### src/rtl/unidad_cortocircuito_pkg.sv
// -----------------------------------------------------------------------------
// unidad_cortocircuito_pkg
// Shared definitions for the forwarding/hazard unit of the 5-stage MIPS pipe:
//   - register-index and select-code widths
//   - EX operand-mux select codes (register file, EX/MEM, MEM/WB)
//   - shadow-slot type describing one in-flight instruction, plus BUBBLE
// Optional feature macro used by the slice: CORTOCIRCUITO_STALL_COUNT_EN
// -----------------------------------------------------------------------------
package unidad_cortocircuito_pkg;

  localparam int BITS_REG           = 5;
  localparam int BITS_CORTOCIRCUITO = 3;

  localparam logic [BITS_CORTOCIRCUITO-1:0] CORTO_REGFILE = 3'b000;
  localparam logic [BITS_CORTOCIRCUITO-1:0] CORTO_EXMEM   = 3'b001;
  localparam logic [BITS_CORTOCIRCUITO-1:0] CORTO_MEMWB   = 3'b010;

  // What the hazard logic needs to know about an instruction in flight.
  typedef struct packed {
    logic [BITS_REG-1:0] dest;
    logic                regwrite;
    logic                memread;
  } slot_t;

  localparam slot_t BUBBLE = slot_t'('0);

endpackage

### src/rtl/unidad_cortocircuito_if.sv
// -----------------------------------------------------------------------------
// unidad_cortocircuito_if
// Bundle between the decode stage and the forwarding/hazard unit.
//   master (decode side): drives enable/flush and the ID instruction fields,
//                         receives operand selects and the stall request.
//   slave  (hazard unit): the reverse.
// Signals:
//   i_enable, i_flush             pipeline advance / branch-taken bubble
//   i_id_rs, i_id_rt, i_id_uses_* source registers of the ID instruction
//   i_id_dest, i_id_regwrite,
//   i_id_memread                  destination info of the ID instruction
//   o_corto_register_A/B          registered EX operand selects
//   o_stall                       combinational load-use stall
//   o_stall_count                 only with CORTOCIRCUITO_STALL_COUNT_EN
// -----------------------------------------------------------------------------
interface unidad_cortocircuito_if;
  import unidad_cortocircuito_pkg::*;

  logic                          i_enable;
  logic                          i_flush;
  logic [BITS_REG-1:0]           i_id_rs;
  logic [BITS_REG-1:0]           i_id_rt;
  logic                          i_id_uses_rs;
  logic                          i_id_uses_rt;
  logic [BITS_REG-1:0]           i_id_dest;
  logic                          i_id_regwrite;
  logic                          i_id_memread;
  logic [BITS_CORTOCIRCUITO-1:0] o_corto_register_A;
  logic [BITS_CORTOCIRCUITO-1:0] o_corto_register_B;
  logic                          o_stall;
`ifdef CORTOCIRCUITO_STALL_COUNT_EN
  logic [31:0]                   o_stall_count;
`endif

  modport master (
    output i_enable, i_flush, i_id_rs, i_id_rt, i_id_uses_rs, i_id_uses_rt,
           i_id_dest, i_id_regwrite, i_id_memread,
`ifdef CORTOCIRCUITO_STALL_COUNT_EN
    input  o_stall_count,
`endif
    input  o_corto_register_A, o_corto_register_B, o_stall
  );

  modport slave (
    input  i_enable, i_flush, i_id_rs, i_id_rt, i_id_uses_rs, i_id_uses_rt,
           i_id_dest, i_id_regwrite, i_id_memread,
`ifdef CORTOCIRCUITO_STALL_COUNT_EN
    output o_stall_count,
`endif
    output o_corto_register_A, o_corto_register_B, o_stall
  );

endinterface

### src/rtl/unidad_cortocircuito_cmp.sv
// -----------------------------------------------------------------------------
// cortocircuito_cmp
// Pure combinational comparator for one ALU operand.
// Ports:
//   reg_i   source register index read by the ID instruction
//   uses_i  the ID instruction actually reads reg_i
//   ex_i    shadow slot currently in EX (will be in MEM next cycle)
//   mem_i   shadow slot currently in MEM (will be in WB next cycle)
//   sel_o   operand select the instruction needs once it reaches EX
// -----------------------------------------------------------------------------
module cortocircuito_cmp
  import unidad_cortocircuito_pkg::*;
(
  input  logic [BITS_REG-1:0]           reg_i,
  input  logic                          uses_i,
  input  slot_t                         ex_i,
  input  slot_t                         mem_i,
  output logic [BITS_CORTOCIRCUITO-1:0] sel_o
);

  logic reads_nonzero;

  // $zero is hard-wired, so it is never a forwarding source.
  assign reads_nonzero = uses_i && (reg_i != '0);

  // The younger producer (EX) holds the newest value and wins over MEM.
  always_comb begin
    sel_o = CORTO_REGFILE;
    if (reads_nonzero && ex_i.regwrite && (ex_i.dest == reg_i)) begin
      sel_o = CORTO_EXMEM;
    end else if (reads_nonzero && mem_i.regwrite && (mem_i.dest == reg_i)) begin
      sel_o = CORTO_MEMWB;
    end
  end

endmodule

### src/rtl/unidad_cortocircuito.sv
// -----------------------------------------------------------------------------
// unidad_cortocircuito
// Forwarding / load-use hazard unit for the 5-stage MIPS pipeline.
// Keeps a shadow copy of the writer info of the instructions in EX, MEM and
// WB, and from it produces:
//   - registered operand selects (A from rs, B from rt), valid while the
//     instruction that was in ID sits in EX;
//   - a combinational stall when the ID instruction needs a load still in EX.
// Ports:
//   i_clk       rising-edge clock
//   i_reset_n   asynchronous active-low reset
//   bus         unidad_cortocircuito_if.slave (ID fields in, selects/stall out)
// Optional: define CORTOCIRCUITO_STALL_COUNT_EN to add bus.o_stall_count, a
// saturating 32-bit count of stalled cycles for the debug unit.
// -----------------------------------------------------------------------------
module unidad_cortocircuito
  import unidad_cortocircuito_pkg::*;
(
  input  logic                    i_clk,
  input  logic                    i_reset_n,
  unidad_cortocircuito_if.slave   bus
);

  slot_t ex_q, mem_q, wb_q;
  slot_t ex_d;

  logic [BITS_CORTOCIRCUITO-1:0] sel_a_q, sel_b_q;
  logic [BITS_CORTOCIRCUITO-1:0] sel_a_d, sel_b_d;

  logic [1:0][BITS_REG-1:0]           op_reg;
  logic [1:0]                         op_uses;
  logic [1:0][BITS_CORTOCIRCUITO-1:0] op_sel;

  logic stall;
  logic bubble_in;

  // Operand 0 = A (rs), operand 1 = B (rt).
  assign op_reg[0]  = bus.i_id_rs;
  assign op_reg[1]  = bus.i_id_rt;
  assign op_uses[0] = bus.i_id_uses_rs;
  assign op_uses[1] = bus.i_id_uses_rt;

  generate
    for (genvar gi = 0; gi < 2; gi++) begin : g_operand
      cortocircuito_cmp u_cmp (
        .reg_i  (op_reg[gi]),
        .uses_i (op_uses[gi]),
        .ex_i   (ex_q),
        .mem_i  (mem_q),
        .sel_o  (op_sel[gi])
      );
    end
  endgenerate

  // A load still in EX cannot forward yet: hold ID for one cycle so the
  // consumer picks the data up from MEM/WB instead.
  assign stall = bus.i_enable && ex_q.memread && (ex_q.dest != '0) &&
                 ((bus.i_id_uses_rs && (ex_q.dest == bus.i_id_rs)) ||
                  (bus.i_id_uses_rt && (ex_q.dest == bus.i_id_rt)));

  // Stall and flush both turn the entering instruction into one bubble.
  assign bubble_in = stall || bus.i_flush;

  always_comb begin
    ex_d    = '{dest: bus.i_id_dest, regwrite: bus.i_id_regwrite,
                memread: bus.i_id_memread};
    sel_a_d = op_sel[0];
    sel_b_d = op_sel[1];
    if (bubble_in) begin
      ex_d    = BUBBLE;
      sel_a_d = CORTO_REGFILE;
      sel_b_d = CORTO_REGFILE;
    end
  end

  always_ff @(posedge i_clk or negedge i_reset_n) begin
    if (!i_reset_n) begin
      ex_q    <= BUBBLE;
      mem_q   <= BUBBLE;
      wb_q    <= BUBBLE;
      sel_a_q <= CORTO_REGFILE;
      sel_b_q <= CORTO_REGFILE;
    end else if (bus.i_enable) begin
      wb_q    <= mem_q;
      mem_q   <= ex_q;
      ex_q    <= ex_d;
      sel_a_q <= sel_a_d;
      sel_b_q <= sel_b_d;
    end
  end

  assign bus.o_corto_register_A = sel_a_q;
  assign bus.o_corto_register_B = sel_b_q;
  assign bus.o_stall            = stall;

  // The WB slot never forwards (register file is write-before-read); it is
  // kept so the shadow pipe mirrors the real one, and this check keeps the
  // shift honest.
  wb_follows_mem : assert property (
    @(posedge i_clk) disable iff (!i_reset_n)
    bus.i_enable |=> (wb_q == $past(mem_q))
  );

`ifdef CORTOCIRCUITO_STALL_COUNT_EN
  logic [31:0] stall_count_q;
  logic [31:0] stall_count_d;

  // stall already includes i_enable, so the count holds while frozen.
  always_comb begin
    stall_count_d = stall_count_q;
    if (stall && (stall_count_q != 32'hFFFF_FFFF)) begin
      stall_count_d = stall_count_q + 32'd1;
    end
  end

  always_ff @(posedge i_clk or negedge i_reset_n) begin
    if (!i_reset_n) begin
      stall_count_q <= '0;
    end else begin
      stall_count_q <= stall_count_d;
    end
  end

  assign bus.o_stall_count = stall_count_q;
`endif

endmodule

### src/flat_wrapper.sv
// flat-port wrapper written by rule: the top's interface ports become plain ports
module unidad_cortocircuito_flat import unidad_cortocircuito_pkg::*;
  (i_clk, i_reset_n, bus_i_enable, bus_i_flush, bus_i_id_rs, bus_i_id_rt, bus_i_id_uses_rs, bus_i_id_uses_rt, bus_i_id_dest, bus_i_id_regwrite, bus_i_id_memread, bus_o_corto_register_A, bus_o_corto_register_B, bus_o_stall);
  unidad_cortocircuito_if bus_i ();
  input  logic i_clk;
  input  logic i_reset_n;
  input wire logic [$bits(bus_i.i_enable)-1:0] bus_i_enable;
  input wire logic [$bits(bus_i.i_flush)-1:0] bus_i_flush;
  input wire logic [$bits(bus_i.i_id_rs)-1:0] bus_i_id_rs;
  input wire logic [$bits(bus_i.i_id_rt)-1:0] bus_i_id_rt;
  input wire logic [$bits(bus_i.i_id_uses_rs)-1:0] bus_i_id_uses_rs;
  input wire logic [$bits(bus_i.i_id_uses_rt)-1:0] bus_i_id_uses_rt;
  input wire logic [$bits(bus_i.i_id_dest)-1:0] bus_i_id_dest;
  input wire logic [$bits(bus_i.i_id_regwrite)-1:0] bus_i_id_regwrite;
  input wire logic [$bits(bus_i.i_id_memread)-1:0] bus_i_id_memread;
  output wire logic [$bits(bus_i.o_corto_register_A)-1:0] bus_o_corto_register_A;
  output wire logic [$bits(bus_i.o_corto_register_B)-1:0] bus_o_corto_register_B;
  output wire logic [$bits(bus_i.o_stall)-1:0] bus_o_stall;
  assign bus_i.i_enable = bus_i_enable;
  assign bus_i.i_flush = bus_i_flush;
  assign bus_i.i_id_rs = bus_i_id_rs;
  assign bus_i.i_id_rt = bus_i_id_rt;
  assign bus_i.i_id_uses_rs = bus_i_id_uses_rs;
  assign bus_i.i_id_uses_rt = bus_i_id_uses_rt;
  assign bus_i.i_id_dest = bus_i_id_dest;
  assign bus_i.i_id_regwrite = bus_i_id_regwrite;
  assign bus_i.i_id_memread = bus_i_id_memread;
  assign bus_o_corto_register_A = bus_i.o_corto_register_A;
  assign bus_o_corto_register_B = bus_i.o_corto_register_B;
  assign bus_o_stall = bus_i.o_stall;
  unidad_cortocircuito u_core (.i_clk(i_clk), .i_reset_n(i_reset_n), .bus(bus_i));
endmodule
### config.mk
export PLATFORM = asap7
export DESIGN_NAME = unidad_cortocircuito_flat
export DESIGN_NICKNAME = d
export VERILOG_FILES = /design/src/rtl/unidad_cortocircuito_pkg.sv /design/src/rtl/unidad_cortocircuito_if.sv /design/src/rtl/unidad_cortocircuito_cmp.sv /design/src/rtl/unidad_cortocircuito.sv /design/src/flat_wrapper.sv
export SDC_FILE = /design/constraint.sdc
export NUM_CORES = 1
export LEC_CHECK = 0
export BUFFER_PORTS_ARGS = -buffer_cell BUFx2_ASAP7_75t_R
export CAP_MARGIN = 20
export CELL_PAD_IN_SITES_DETAIL_PLACEMENT = 1
export CELL_PAD_IN_SITES_GLOBAL_PLACEMENT = 2
export CORE_ASPECT_RATIO = 1.4
export CORE_MARGIN = 0.5
export CORE_UTILIZATION = 35
export CORNER = TC
export DETAILED_ROUTE_END_ITERATION = 10
export GPL_TIMING_DRIVEN = 1
export PLACE_DENSITY_LB_ADDON = 0.1
export SYNTH_ARGS = -nofsm -noshare
export SYNTH_HDL_FRONTEND = slang
export SYNTH_SLANG_ARGS = --single-unit
### constraint.sdc
# times in ps, capacitances in fF
create_clock -name i_clk -period 275 [get_ports i_clk]
set_clock_uncertainty 15 [all_clocks]
set_input_delay 27.5 -clock i_clk [delete_from_list [all_inputs] [get_ports i_clk]]
set_output_delay 27.5 -clock i_clk [all_outputs]
set_load 1 [all_outputs]
== Word-level counts from Yosys, hierarchy flattened ==
Index checks and enable logic that the tools add are counted.

* Register bits: 19
* Input port bits: 23
* Logic and storage cells: 38

* Eq/ne operators: 4
* Mux-type cells: 7
* Reduce and logical (&&, ||, !) cells: 20

{| class="wikitable"
|+ Operator list
! kind !! number
|-
| 5-bit equality test || 4
|-
| 1-bit logical AND || 15
|-
| 5-bit nonzero test || 3
|-
| 2-bit 2-to-1 mux || 6
|-
| 7-bit 2-to-1 mux || 1
|-
| 1-bit logical OR || 2
|}

== Longest topological paths before layout ==
Gate-level depths: netlist of run 1.

* Depth after elaboration: 7
* Gate-level depth with buffers: 6
* Depth with buffers taken out: 5

== Cells and area by module ==
A second synthesis of run 1 with hierarchy kept.

* Cell total of the unflattened synthesis: 180
* Area, all modules: 23.649 um^2

{| class="wikitable"
|+ Modules (own cells, without submodules)
! module !! instances !! cells an instance !! area an instance (um^2)
|-
| unidad_cortocircuito || 1 || 134 || 18.167
|-
| cortocircuito_cmp || 2 || 23 || 2.741
|}

== Least setup slack after synthesis of run 1 ==
OpenSTA, ideal clock, no wires.

* Kind: register -> register
* Start point: register u_core.ex_q[5] in the netlist's numbering
* End point: register u_core.ex_q[4] in the netlist's numbering
* Library setup time: 21.7 ps
* Arrival time: 226.1 ps
* Data required time: 238.3 ps
* Setup slack: 12.2 ps
* Stages on the path, launching flop included: 7
* Path buffers: 1
* Cell sequence: DFFASRHQNx1 -> OA22x2 -> OA211x2 -> AND4x1 -> OAI21x1 -> BUFx6f -> AO32x1

* Cells in the longest elaborated chain, start to end: 6
* Elaborated cells between the ends (all ways): 10

{| class="wikitable"
|+ RTL lines
! element !! RTL line !! text
|-
| from (decl) || unidad_cortocircuito.sv:24 || <nowiki>slot_t ex_q, mem_q, wb_q;</nowiki>
|-
| from (signal assigned) || unidad_cortocircuito.sv:78 || <nowiki>ex_q <= BUBBLE;</nowiki>
|-
| from (signal assigned) || unidad_cortocircuito.sv:86 || <nowiki>ex_q <= ex_d;</nowiki>
|-
| 5-bit equality test (on tied branches) || unidad_cortocircuito.sv:58, unidad_cortocircuito.sv:59 ||
|-
| 1-bit logical AND (on tied branches) || unidad_cortocircuito.sv:58, unidad_cortocircuito.sv:59 ||
|-
| 1-bit logical OR || unidad_cortocircuito.sv:58 || <nowiki>((bus.i_id_uses_rs && (ex_q.dest == bus.i_id_rs)) ||</nowiki>
|-
| 1-bit logical AND * || unidad_cortocircuito.sv:57 || <nowiki>assign stall = bus.i_enable && ex_q.memread && (ex_q.dest != '0) &&</nowiki>
|-
| 1-bit logical OR * || unidad_cortocircuito.sv:62 || <nowiki>assign bubble_in = stall || bus.i_flush;</nowiki>
|-
| 7-bit 2-to-1 mux * || unidad_cortocircuito.sv:69 || <nowiki>if (bubble_in) begin</nowiki>
|}

Mark *: on every way between the ends. The rest lies on a longest branch, timed or not.
A chain may end at the register's enable or synchronous reset.

== Worst setup path after layout of run 1 ==
* Start point: register u_core.ex_q[5] in the netlist's numbering
* End point: output bus_o_stall

* Cells in the longest elaborated chain, start to end: 4
* Elaborated cells between the ends (all ways): 8

{| class="wikitable"
|+ RTL lines
! element !! RTL line !! text
|-
| 5-bit equality test (on tied branches) || unidad_cortocircuito.sv:58, unidad_cortocircuito.sv:59 ||
|-
| 1-bit logical AND (on tied branches) || unidad_cortocircuito.sv:58, unidad_cortocircuito.sv:59 ||
|-
| 1-bit logical OR || unidad_cortocircuito.sv:58 ||
|-
| 1-bit logical AND * || unidad_cortocircuito.sv:57 ||
|-
| to (decl) || flat_wrapper.sv:18 || <nowiki>output wire logic [$bits(bus_i.o_stall)-1:0] bus_o_stall;</nowiki>
|}

Marks and branches as above.

==> impl_summary.txt, run 1 <==
----------------------------------------------------
[Critical path]
  Cell-by-cell listing of the critical path ... BUFx3 -> XNOR2x1 -> OR5x1 -> NOR2x1 -> OAI21x1 -> INVx1 -> BUFx3
  Cell type of the slowest stage on the worst timing path ... DFFASRHQNx1_ASAP7_75t_R
  Most prevalent standard cell on the critical path ... BUFx3_ASAP7_75t_R
  Worst Path Arrival ... between 200 and 300 ps
  Startpoint-to-endpoint class of the critical path ... flop to output pin
  Crit. End Element ... output pin
  Worst path required time ... ~230 ps
  CP max stage delay ... 67 ps
  Max Fanout on Critical Path ... 2
  Startpoint type of the worst setup path ... flop

[Placed design]
  Port Buf Inserts ... 27
  # placed instances ... 210
  Detailed placement HPWL ... ~300 µm
  Pre-CTS setup slack ... -14.06 ps
  Placer's final routability congestion estimate ... about 0.52
  Post-Place Cell Area ... between 20 and 25 µm²

[Timing]
  Final period demand of the worst path ... between 300 and 400 ps
  Pin slew with the least headroom to its limit ... about 160 ps
  Hold slack ... -1.558 ps
  Count of final max-slew check failures ... 0
  Remaining max-slew budget at the tightest pin ... roughly half
  Number of setup violations in the final report ... 12
  Setup repair after global routing missed its margin ... true
  Slack of the critical path ... -38.83 ps
  Final critical-path share of the clock period ... 114.1%
  Endpoints failing hold ... 7
  Achievable frequency ... 3186 MHz

[Power]
  Combinational power share ... around 35%
  Switching power share of the total ... 33.77%
  Portion of total power attributed to sequential cells ... about two fifths
  Peak VDD IR ... 1747 µV
  Net Switching ... 0.05271 mW
  Clock share of power ... around 25%
  Total power per unit cell area ... 7020 nW/µm²
  Cell internal pwr ... just over 0.1 mW
  Leakage power ... ~15 nW

[Global route]
  Remaining Overflow, GRT ... 0
  Global-route usage over all layers ... a little under a tenth
  Maximum number of pins on one net before global-route repair ... 22
  Wire length of the first global-routing pass ... between 600 and 700 µm
  Number of global-route vias before repair ... 1348

[Synth]
  Syn_area_per_cell ... between 0.1 and 0.15 µm²
  Post-synthesis cell area ... between 15 and 20 µm²
  Commonest cells in the netlist ... 17 x DFFASRHQNx1_ASAP7_75t_R, 17 x INVx1_ASAP7_75t_R, 11 x AO32x1_ASAP7_75t_R, 11 x XOR2x2_ASAP7_75t_R, 8 x NAND2x1_ASAP7_75t_R
  Cell type contributing the most total cell area after synthesis ... DFFASRHQNx1_ASAP7_75t_R
  Top-area cell type share of the netlist area ... 41.42%
  Yosys warns ... 1
  Post-synthesis cell count ... about 110
  Biggest area contributors in the synthesized netlist ... DFFASRHQNx1_ASAP7_75t_R 41%, XOR2x2_ASAP7_75t_R 11%, AO32x1_ASAP7_75t_R 8.2%
  Proportion of synthesized flip-flops having asynchronous set or reset ... 100.0%
  Number of synthesized register bits ... 17
  Distinct cell type count of the synthesized netlist ... 23
  Synth Flop Type ... DFFASRHQNx1_ASAP7_75t_R
  Sequential-to-total area share from yosys stat ... around 41%

[Final layout]
  Synthesis-to-layout area growth ... 42.92%
  Final non-filler cell total ... ~240
  Ratio of cells with drive above 1 in the final layout ... 46.89%
  Ant. Diodes ... 0
  Final non-filler cell area ... between 20 and 25 µm²
  Final-stage net count ... ~200
  Number of fillers in the final layout ... 324

[Die]
  Starting density of the core ... between 30% and 40%
  Overall die height ... 8.888 µm
  Width of the chip ... around 6.6 µm
  Core ar. ... 43.55 µm²
  Die area ... between 50 and 60 µm²
  Row count ... 29
  Boundary Pins ... 30

[CTS]
  Root buffer cell ... BUFx2_ASAP7_75t_R
  Maximum count of clock buffers along a single path ... 2
  Later-pin clock latency in the skew report ... approximately 46 ps
  Deepest level of the CTS H-tree ... 1
  Number of buffers inserted during clock tree synthesis ... 3
  Clock-pin slew of the registers on the worst-case setup and hold paths ... 32 ps
  # clock sinks ... 17
  TritonCTS clock tree ... built

[Detailed routing]
  Topmost layer with routed signal wires ... M5
  M3 wire length ... roughly 240 µm
  DRC Markers ... 0
  Initial DRC count ... 20
  Routed via count divided by cell count ... about 5.4
  Post-Route WL ... slightly below 400 µm
  Wire length on M2 ... 119 µm
  Antenna-violating nets left ... 0
  Total length of routed M4 wires ... ~24 µm
  Iteration count of the initial detailed-routing pass ... 2
  Routed WL per cell ... roughly 1.7 µm
  Vias ... 1280

[Status]
  Violations in the final reports ... hold timing, setup timing
  Result of the run ... finished, violations left

[Flow run]
  MaxCap Viol Count ... 0

[Hold path]
  Min-delay worst type ... primary input to async pin

----------------------------------------------------
## what timing repair did
action	in CTS	in global routing
cloned	1	0
hold buffers	10	5
gates resized for setup	7	0
setup buffers	6	0
setup endpoints to repair	12	12
endpoints found under the hold margin	25	5
pin swaps	15	8
## logic make-up (layout without fill, tap and decap cells)
group | after synthesis | after routing | synth area share, %
xor gates and xnor gates | 16 | 16 | 16.96
other | 2 | 19 | 0.5623
AOI/OAI and AO/OA | 24 | 24 | 17.81
and+or+nand+nor | 25 | 25 | 15.65
buffers and inverters | 22 | 76 | 7.591
DFF | 17 | 17 | 41.42
## per-layer routing
metal / up-vias / track usage (%)
M3: 69 / 22.54
M4: 18 / 2.274
M7: - / 0
M5: 0 / 2.812
M2: 708 / 15.53
M1: 485 / -
M6: 0 / 0
## final timing paths
kind	from	end	slack, ps	cells after the start
max	u_core.ex_q[5]	bus_o_stall	-39	7
min	i_reset_n	u_core.bus.o_corto_register_A[1]	-2	3
max reg2reg	u_core.ex_q[5]	u_core.bus.o_corto_register_B[0]	-24	8
min reg2reg	u_core.bus.o_corto_register_A[1]	u_core.bus.o_corto_register_A[1]	52	2
max in group asynchronous	i_reset_n	u_core.ex_q[4]	221	3
min in group i_clk	bus_i_id_dest[2]	u_core.ex_q[4]	2	3
## flip-flops by register name, indices dropped and copies added, names as in the netlist
| name | flops |
|---|---|
| u_core.bus.o_corto_register_B | 2 |
| u_core.mem_q | 6 |
| u_core.bus.o_corto_register_A | 2 |
| u_core.ex_q | 7 |
## layout make-up
cell class | instances | area [µm²] | area share, %
Clock buffer | 4 | 0.2916 | 1.311
Tap cell | 58 | 1.691 | 7.607
Tie cell | 19 | 0.8311 | 3.738
Multi-Input combinational cell | 65 | 7.844 | 35.28
Inverter | 17 | 0.7436 | 3.344
Sequential cell | 17 | 6.444 | 28.98
Timing Repair Buffer | 55 | 4.389 | 19.74
## power by group through the flow
stage                     clock network, mW  logic, mW  registers, mW
after CTS                            0.0398     0.0527         0.0631
final                                0.0391     0.0540         0.0630
after global routing                 0.0415     0.0565         0.0635
after global placement                    0     0.0482         0.0650
after detailed placement                  0     0.0486         0.0652
after floorplan                           0     0.0328         0.0642
## cell usage in the layout (no fill, tap or decap)
master / synthesis / routed
DFFASRHQNx1_ASAP7_75t_R: 17 / 17
NAND3x1_ASAP7_75t_R: 1 / 1
BUFx6f_ASAP7_75t_R: 1 / 3
AND2x2_ASAP7_75t_R: 2 / 2
NAND2x1_ASAP7_75t_R: 8 / 8
BUFx2_ASAP7_75t_R: 4 / 45
OA22x2_ASAP7_75t_R: 1 / 1
AND4x1_ASAP7_75t_R: 3 / 3
BUFx3_ASAP7_75t_R: 0 / 11
AO32x1_ASAP7_75t_R: 11 / 11
AND3x1_ASAP7_75t_R: 4 / 4
NOR2x1_ASAP7_75t_R: 2 / 2
OAI21x1_ASAP7_75t_R: 1 / 1
TIELOx1_ASAP7_75t_R: 1 / 2
TIEHIx1_ASAP7_75t_R: 1 / 17
OA21x2_ASAP7_75t_R: 6 / 6
OR4x1_ASAP7_75t_R: 1 / 1
AOI22x1_ASAP7_75t_R: 1 / 1
XNOR2x1_ASAP7_75t_R: 5 / 5
OR5x1_ASAP7_75t_R: 3 / 3
OA211x2_ASAP7_75t_R: 4 / 4
AND5x1_ASAP7_75t_R: 1 / 1
INVx1_ASAP7_75t_R: 17 / 17
XOR2x2_ASAP7_75t_R: 11 / 11
## metrics by stage
stage / TNS [ps] / hold WS, ps / total power, mW / utilization (%)
after floorplan: 0 / -8.663 / 0.09708 / -
after global placement: -68.91 / 25.09 / 0.1131 / 46.23
after detailed placement: -115.0 / 25.58 / 0.1138 / 46.23
after CTS: -202.1 / 0.4343 / 0.1557 / 50.22
after global routing: -311.8 / 0.4519 / 0.1615 / 51.05
final: -243.7 / -1.558 / 0.1561 / 51.05
## worst max-delay path: cells and delay by family (launching register included)
family | cells | cell delay (ps)
flip-flops | 1 | 67
AND/OR/NAND/NOR | 2 | 66
AO/OA/AOI/OAI | 1 | 16
buffers and inverters | 3 | 56
XOR/XNOR | 1 | 20
Power figures use the tool's default switching activity.
==> inputs of run 2 (changes only) <==
Settings changed: CORE_UTILIZATION 35 to 31, CTS_CLUSTER_DIAMETER from default to 8, SETUP_SLACK_MARGIN from default to 20.0.
Clock period 275 ps to 260 ps, I/O delays scaled along.
==> run 2 against run 1 <==
Net effect:
- the run ends with setup timing unresolved
- setup slack worse by 19 ps
- first-iteration DRC count fell by 10%
- largest power group unchanged
- die area up 11%
- cell count grew 5.1%
==> impl_summary.txt, run 2 (synthesis results as in run 1) <==
----------------------------------------------------
[Detailed routing]
  Post-Route WL ... 376 µm (was 398 µm)
  DRC Markers ... 0 (unchanged)
  Total length of routed M4 wires ... 13 µm (was 24 µm)
  Wire length on M2 ... 123 µm (was 119 µm)
  Routed WL per cell ... 1.522 µm (was 1.694 µm)
  Initial DRC count ... 18 (was 20)
  Antenna-violating nets left ... 0 (unchanged)
  Topmost layer with routed signal wires ... M5 (unchanged)
  Vias ... 1289 (was 1280)
  Routed via count divided by cell count ... 5.219 (was 5.447)
  Iteration count of the initial detailed-routing pass ... 2 (unchanged)
  M3 wire length ... 221 µm (was 241 µm)

[Final layout]
  Commonest non-fill, non-tap cell in the layout ... BUFx2_ASAP7_75t_R (unchanged)
  Flip-flop count of the largest register, all copies and words added ... 7 (unchanged)
  Synthesis-to-layout area growth ... 50.23% (was 42.92%)
  Final non-filler cell total ... 247 (was 235)
  Ratio of cells with drive above 1 in the final layout ... 50.27% (was 46.89%)
  Ant. Diodes ... 0 (unchanged)
  Layout Utilization ... 48.58% (was 51.05%)
  Registers with the highest flip-flop counts ... u_core.ex_q: 7 flops, u_core.mem_q: 6 flops (unchanged)
  Number of fillers in the final layout ... 343 (was 324)
  Register bank with the most flops ... u_core.ex_q (unchanged)
  Final-stage net count ... 211 (was 201)
  Final non-filler cell area ... 23.37 µm² (was 22.23 µm²)
  Commonest non-fill, non-tap cells in the layout ... 48 x BUFx2_ASAP7_75t_R, 17 x DFFASRHQNx1_ASAP7_75t_R, 17 x TIEHIx1_ASAP7_75t_R (was 45 x BUFx2_ASAP7_75t_R, 17 x INVx1_ASAP7_75t_R, 17 x DFFASRHQNx1_ASAP7_75t_R, 17 x TIEHIx1_ASAP7_75t_R)

[Die]
  Row count ... 30 (was 29)
  Core ar. ... 48.11 µm² (was 43.55 µm²)
  Overall die height ... 9.382 µm (was 8.888 µm)
  Boundary Pins ... 30 (unchanged)
  Width of the chip ... 6.987 µm (was 6.634 µm)
  Die area ... 65.55 µm² (was 58.96 µm²)
  Starting density of the core ... 32.33% (was 35.72%)

[Hold path]
  Min-delay worst type ... primary input to async pin (unchanged)

[CTS]
  TritonCTS clock tree ... built (unchanged)
  Clock-pin slew of the registers on the worst-case setup and hold paths ... 33 ps (was 32 ps)
  Deepest level of the CTS H-tree ... 1 (unchanged)
  Root buffer cell ... BUFx2_ASAP7_75t_R (unchanged)
  Maximum count of clock buffers along a single path ... 2 (unchanged)
  Later-pin clock latency in the skew report ... 46 ps (about the same)
  Number of buffers inserted during clock tree synthesis ... 3 (unchanged)
  # clock sinks ... 17 (unchanged)

[Placed design]
  Placer's final routability congestion estimate ... 0.4804 (was 0.5213)
  Pre-CTS setup slack ... -15.11 ps (was -14.06 ps)
  Detailed placement HPWL ... 290.5 µm (was 299.5 µm)
  # placed instances ... 220 (was 210)
  Port Buf Inserts ... 27 (unchanged)
  Post-Place Cell Area ... 21.01 µm² (was 20.14 µm²)

[Critical path]
  Crit. End Element ... output pin (unchanged)
  Max Fanout on Critical Path ... 4 (was 2)
  Buffer and inverter count on the worst path ... 3 (unchanged)
  Startpoint type of the worst setup path ... flop (unchanged)
  Cell type of the slowest stage on the worst timing path ... DFFASRHQNx1_ASAP7_75t_R (unchanged)
  Cell-by-cell listing of the critical path ... XNOR2x1 -> OR5x1 -> NOR2x1 -> OAI21x1 -> BUFx6f -> INVx2 -> BUFx3 (was BUFx3 -> XNOR2x1 -> OR5x1 -> NOR2x1 -> OAI21x1 -> INVx1 -> BUFx3)
  Crit path max-delay family ... flip-flops (unchanged)
  CP max stage delay ... 80 ps (was 67 ps)
  Worst Path Arrival ... 277 ps (was 271 ps)
  Worst path required time ... 219 ps (was 233 ps)
  Startpoint-to-endpoint class of the critical path ... flop to output pin (unchanged)

[Flow run]
  MaxCap Viol Count ... 0 (unchanged)

[Status]
  Violations in the final reports ... setup timing (was hold timing, setup timing)
  Result of the run ... finished, violations left (unchanged)

[Global route]
  Number of global-route vias before repair ... 1400 (was 1348)
  Wire length of the first global-routing pass ... 625 µm (was 633 µm)
  Remaining Overflow, GRT ... 0 (unchanged)
  Global-route usage over all layers ... 7.940% (was 9.097%)
  Maximum number of pins on one net before global-route repair ... 18 (was 22)

[Timing]
  Setup repair after global routing missed its margin ... true (unchanged)
  Final critical-path share of the clock period ... 122.3%
  Count of final max-slew check failures ... 0 (unchanged)
  Achievable frequency ... 3144 MHz
  Final period demand of the worst path ... 318.1 ps
  Number of setup violations in the final report ... 12 (unchanged)
  Pin slew with the least headroom to its limit ... 77.60 ps (was 155.1 ps)
  Endpoints failing hold ... 0 (was 7)
  Remaining max-slew budget at the tightest pin ... 75.75% (was 51.53%)
  Slack of the critical path ... -58.09 ps (was -38.83 ps)

[Power]
  Sum of internal, switching and leakage power ... 0.1678 mW (was 0.1561 mW)
  Leakage power ... 17.47 nW (was 15.45 nW)
  Peak VDD IR ... 1463 µV (was 1747 µV)
  Total power per unit cell area ... 7180 nW/µm² (was 7020 nW/µm²)

----------------------------------------------------
-- run 2: changes by cell type in the layout (fill, tap and decap cells not counted), sizes merged --
cell | before | now
BUF | 59 | 69
-- run 2: worst paths after layout --
| check | startpoint | end | slack, ps | cells after the start |
|---|---|---|---|---|
| min in group i_clk | bus_i_id_uses_rt | u_core.bus.o_corto_register_B[0] | 5 | 3 |
| min | i_reset_n | u_core.bus.o_corto_register_A[1] | 0.2 | 3 |
| min reg2reg | u_core.bus.o_corto_register_A[1] | u_core.bus.o_corto_register_A[1] | 51 | 2 |
| max reg2reg | u_core.ex_q[5] | u_core.bus.o_corto_register_B[0] | -53 | 9 |
| max in group asynchronous | i_reset_n | u_core.ex_q[3] | 206 | 3 |
| max | u_core.ex_q[5] | bus_o_stall | -58 | 7 |
-- run 2: timing repair --
action / 4_1_cts / 5_1_grt
setup buffers: 2 / 3
endpoints found under the setup margin: 12 / 12
hold endpoints to repair: 25 / 1
pin swaps: 5 / 11
gates cloned: 0 / 0
hold buffers: 17 / 1
gates resized for setup: 4 / 5
-- run 2: worst reg2reg max path: stages, from the launching register on --
cell and delay [ps]:
DFFASRHQNx1_ASAP7_75t_R 80, OA22x2_ASAP7_75t_R 34, OA211x2_ASAP7_75t_R 37, AND4x1_ASAP7_75t_R 21, OAI21x1_ASAP7_75t_R 15, BUFx6f_ASAP7_75t_R 19
BUFx3_ASAP7_75t_R 16, BUFx6f_ASAP7_75t_R 17, BUFx12f_ASAP7_75t_R 17, AO32x1_ASAP7_75t_R 24
-- run 2: layout make-up --
class	instances	area (µm²)	share of cell area, %
Timing Repair Buffer	65	5.453	23.33
Tie cell	19	0.8311	3.556
Sequential cell	17	6.444	27.57
Inverter	17	0.7582	3.244
Clock buffer	4	0.2916	1.248
Tap cell	60	1.750	7.486
Multi-Input combinational cell	65	7.844	33.56
-- run 2: power breakdown --
group          switching, mW  total [mW]  leakage, nW  internal (mW)
Sequential           0.00608      0.0662         2.73         0.0601
Combinational         0.0241      0.0603         14.5         0.0362
Clock                 0.0256      0.0413        0.273         0.0157
Total                 0.0557       0.168         17.5          0.112
-- run 2: through the flow --
| stage | setup TNS, ps | hold WS (ps) |
|---|---|---|
| final | -598.1 | 0.1736 |
| after global routing | -700.4 | 0.6952 |
| after CTS | -450.7 | 0.8004 |
| after detailed placement | -69.82 | 24.38 |
| after global placement | -51.88 | 23.89 |
| after floorplan | 0 | -10.16 |
-- run 2: metal layers --
metal / vias up / GRT usage [%]
M5: 0 / 3.194
M7: - / 0
M2: 718 / 13.63
M4: 23 / 1.855
M6: 0 / 0
M1: 503 / -
M3: 45 / 19.33
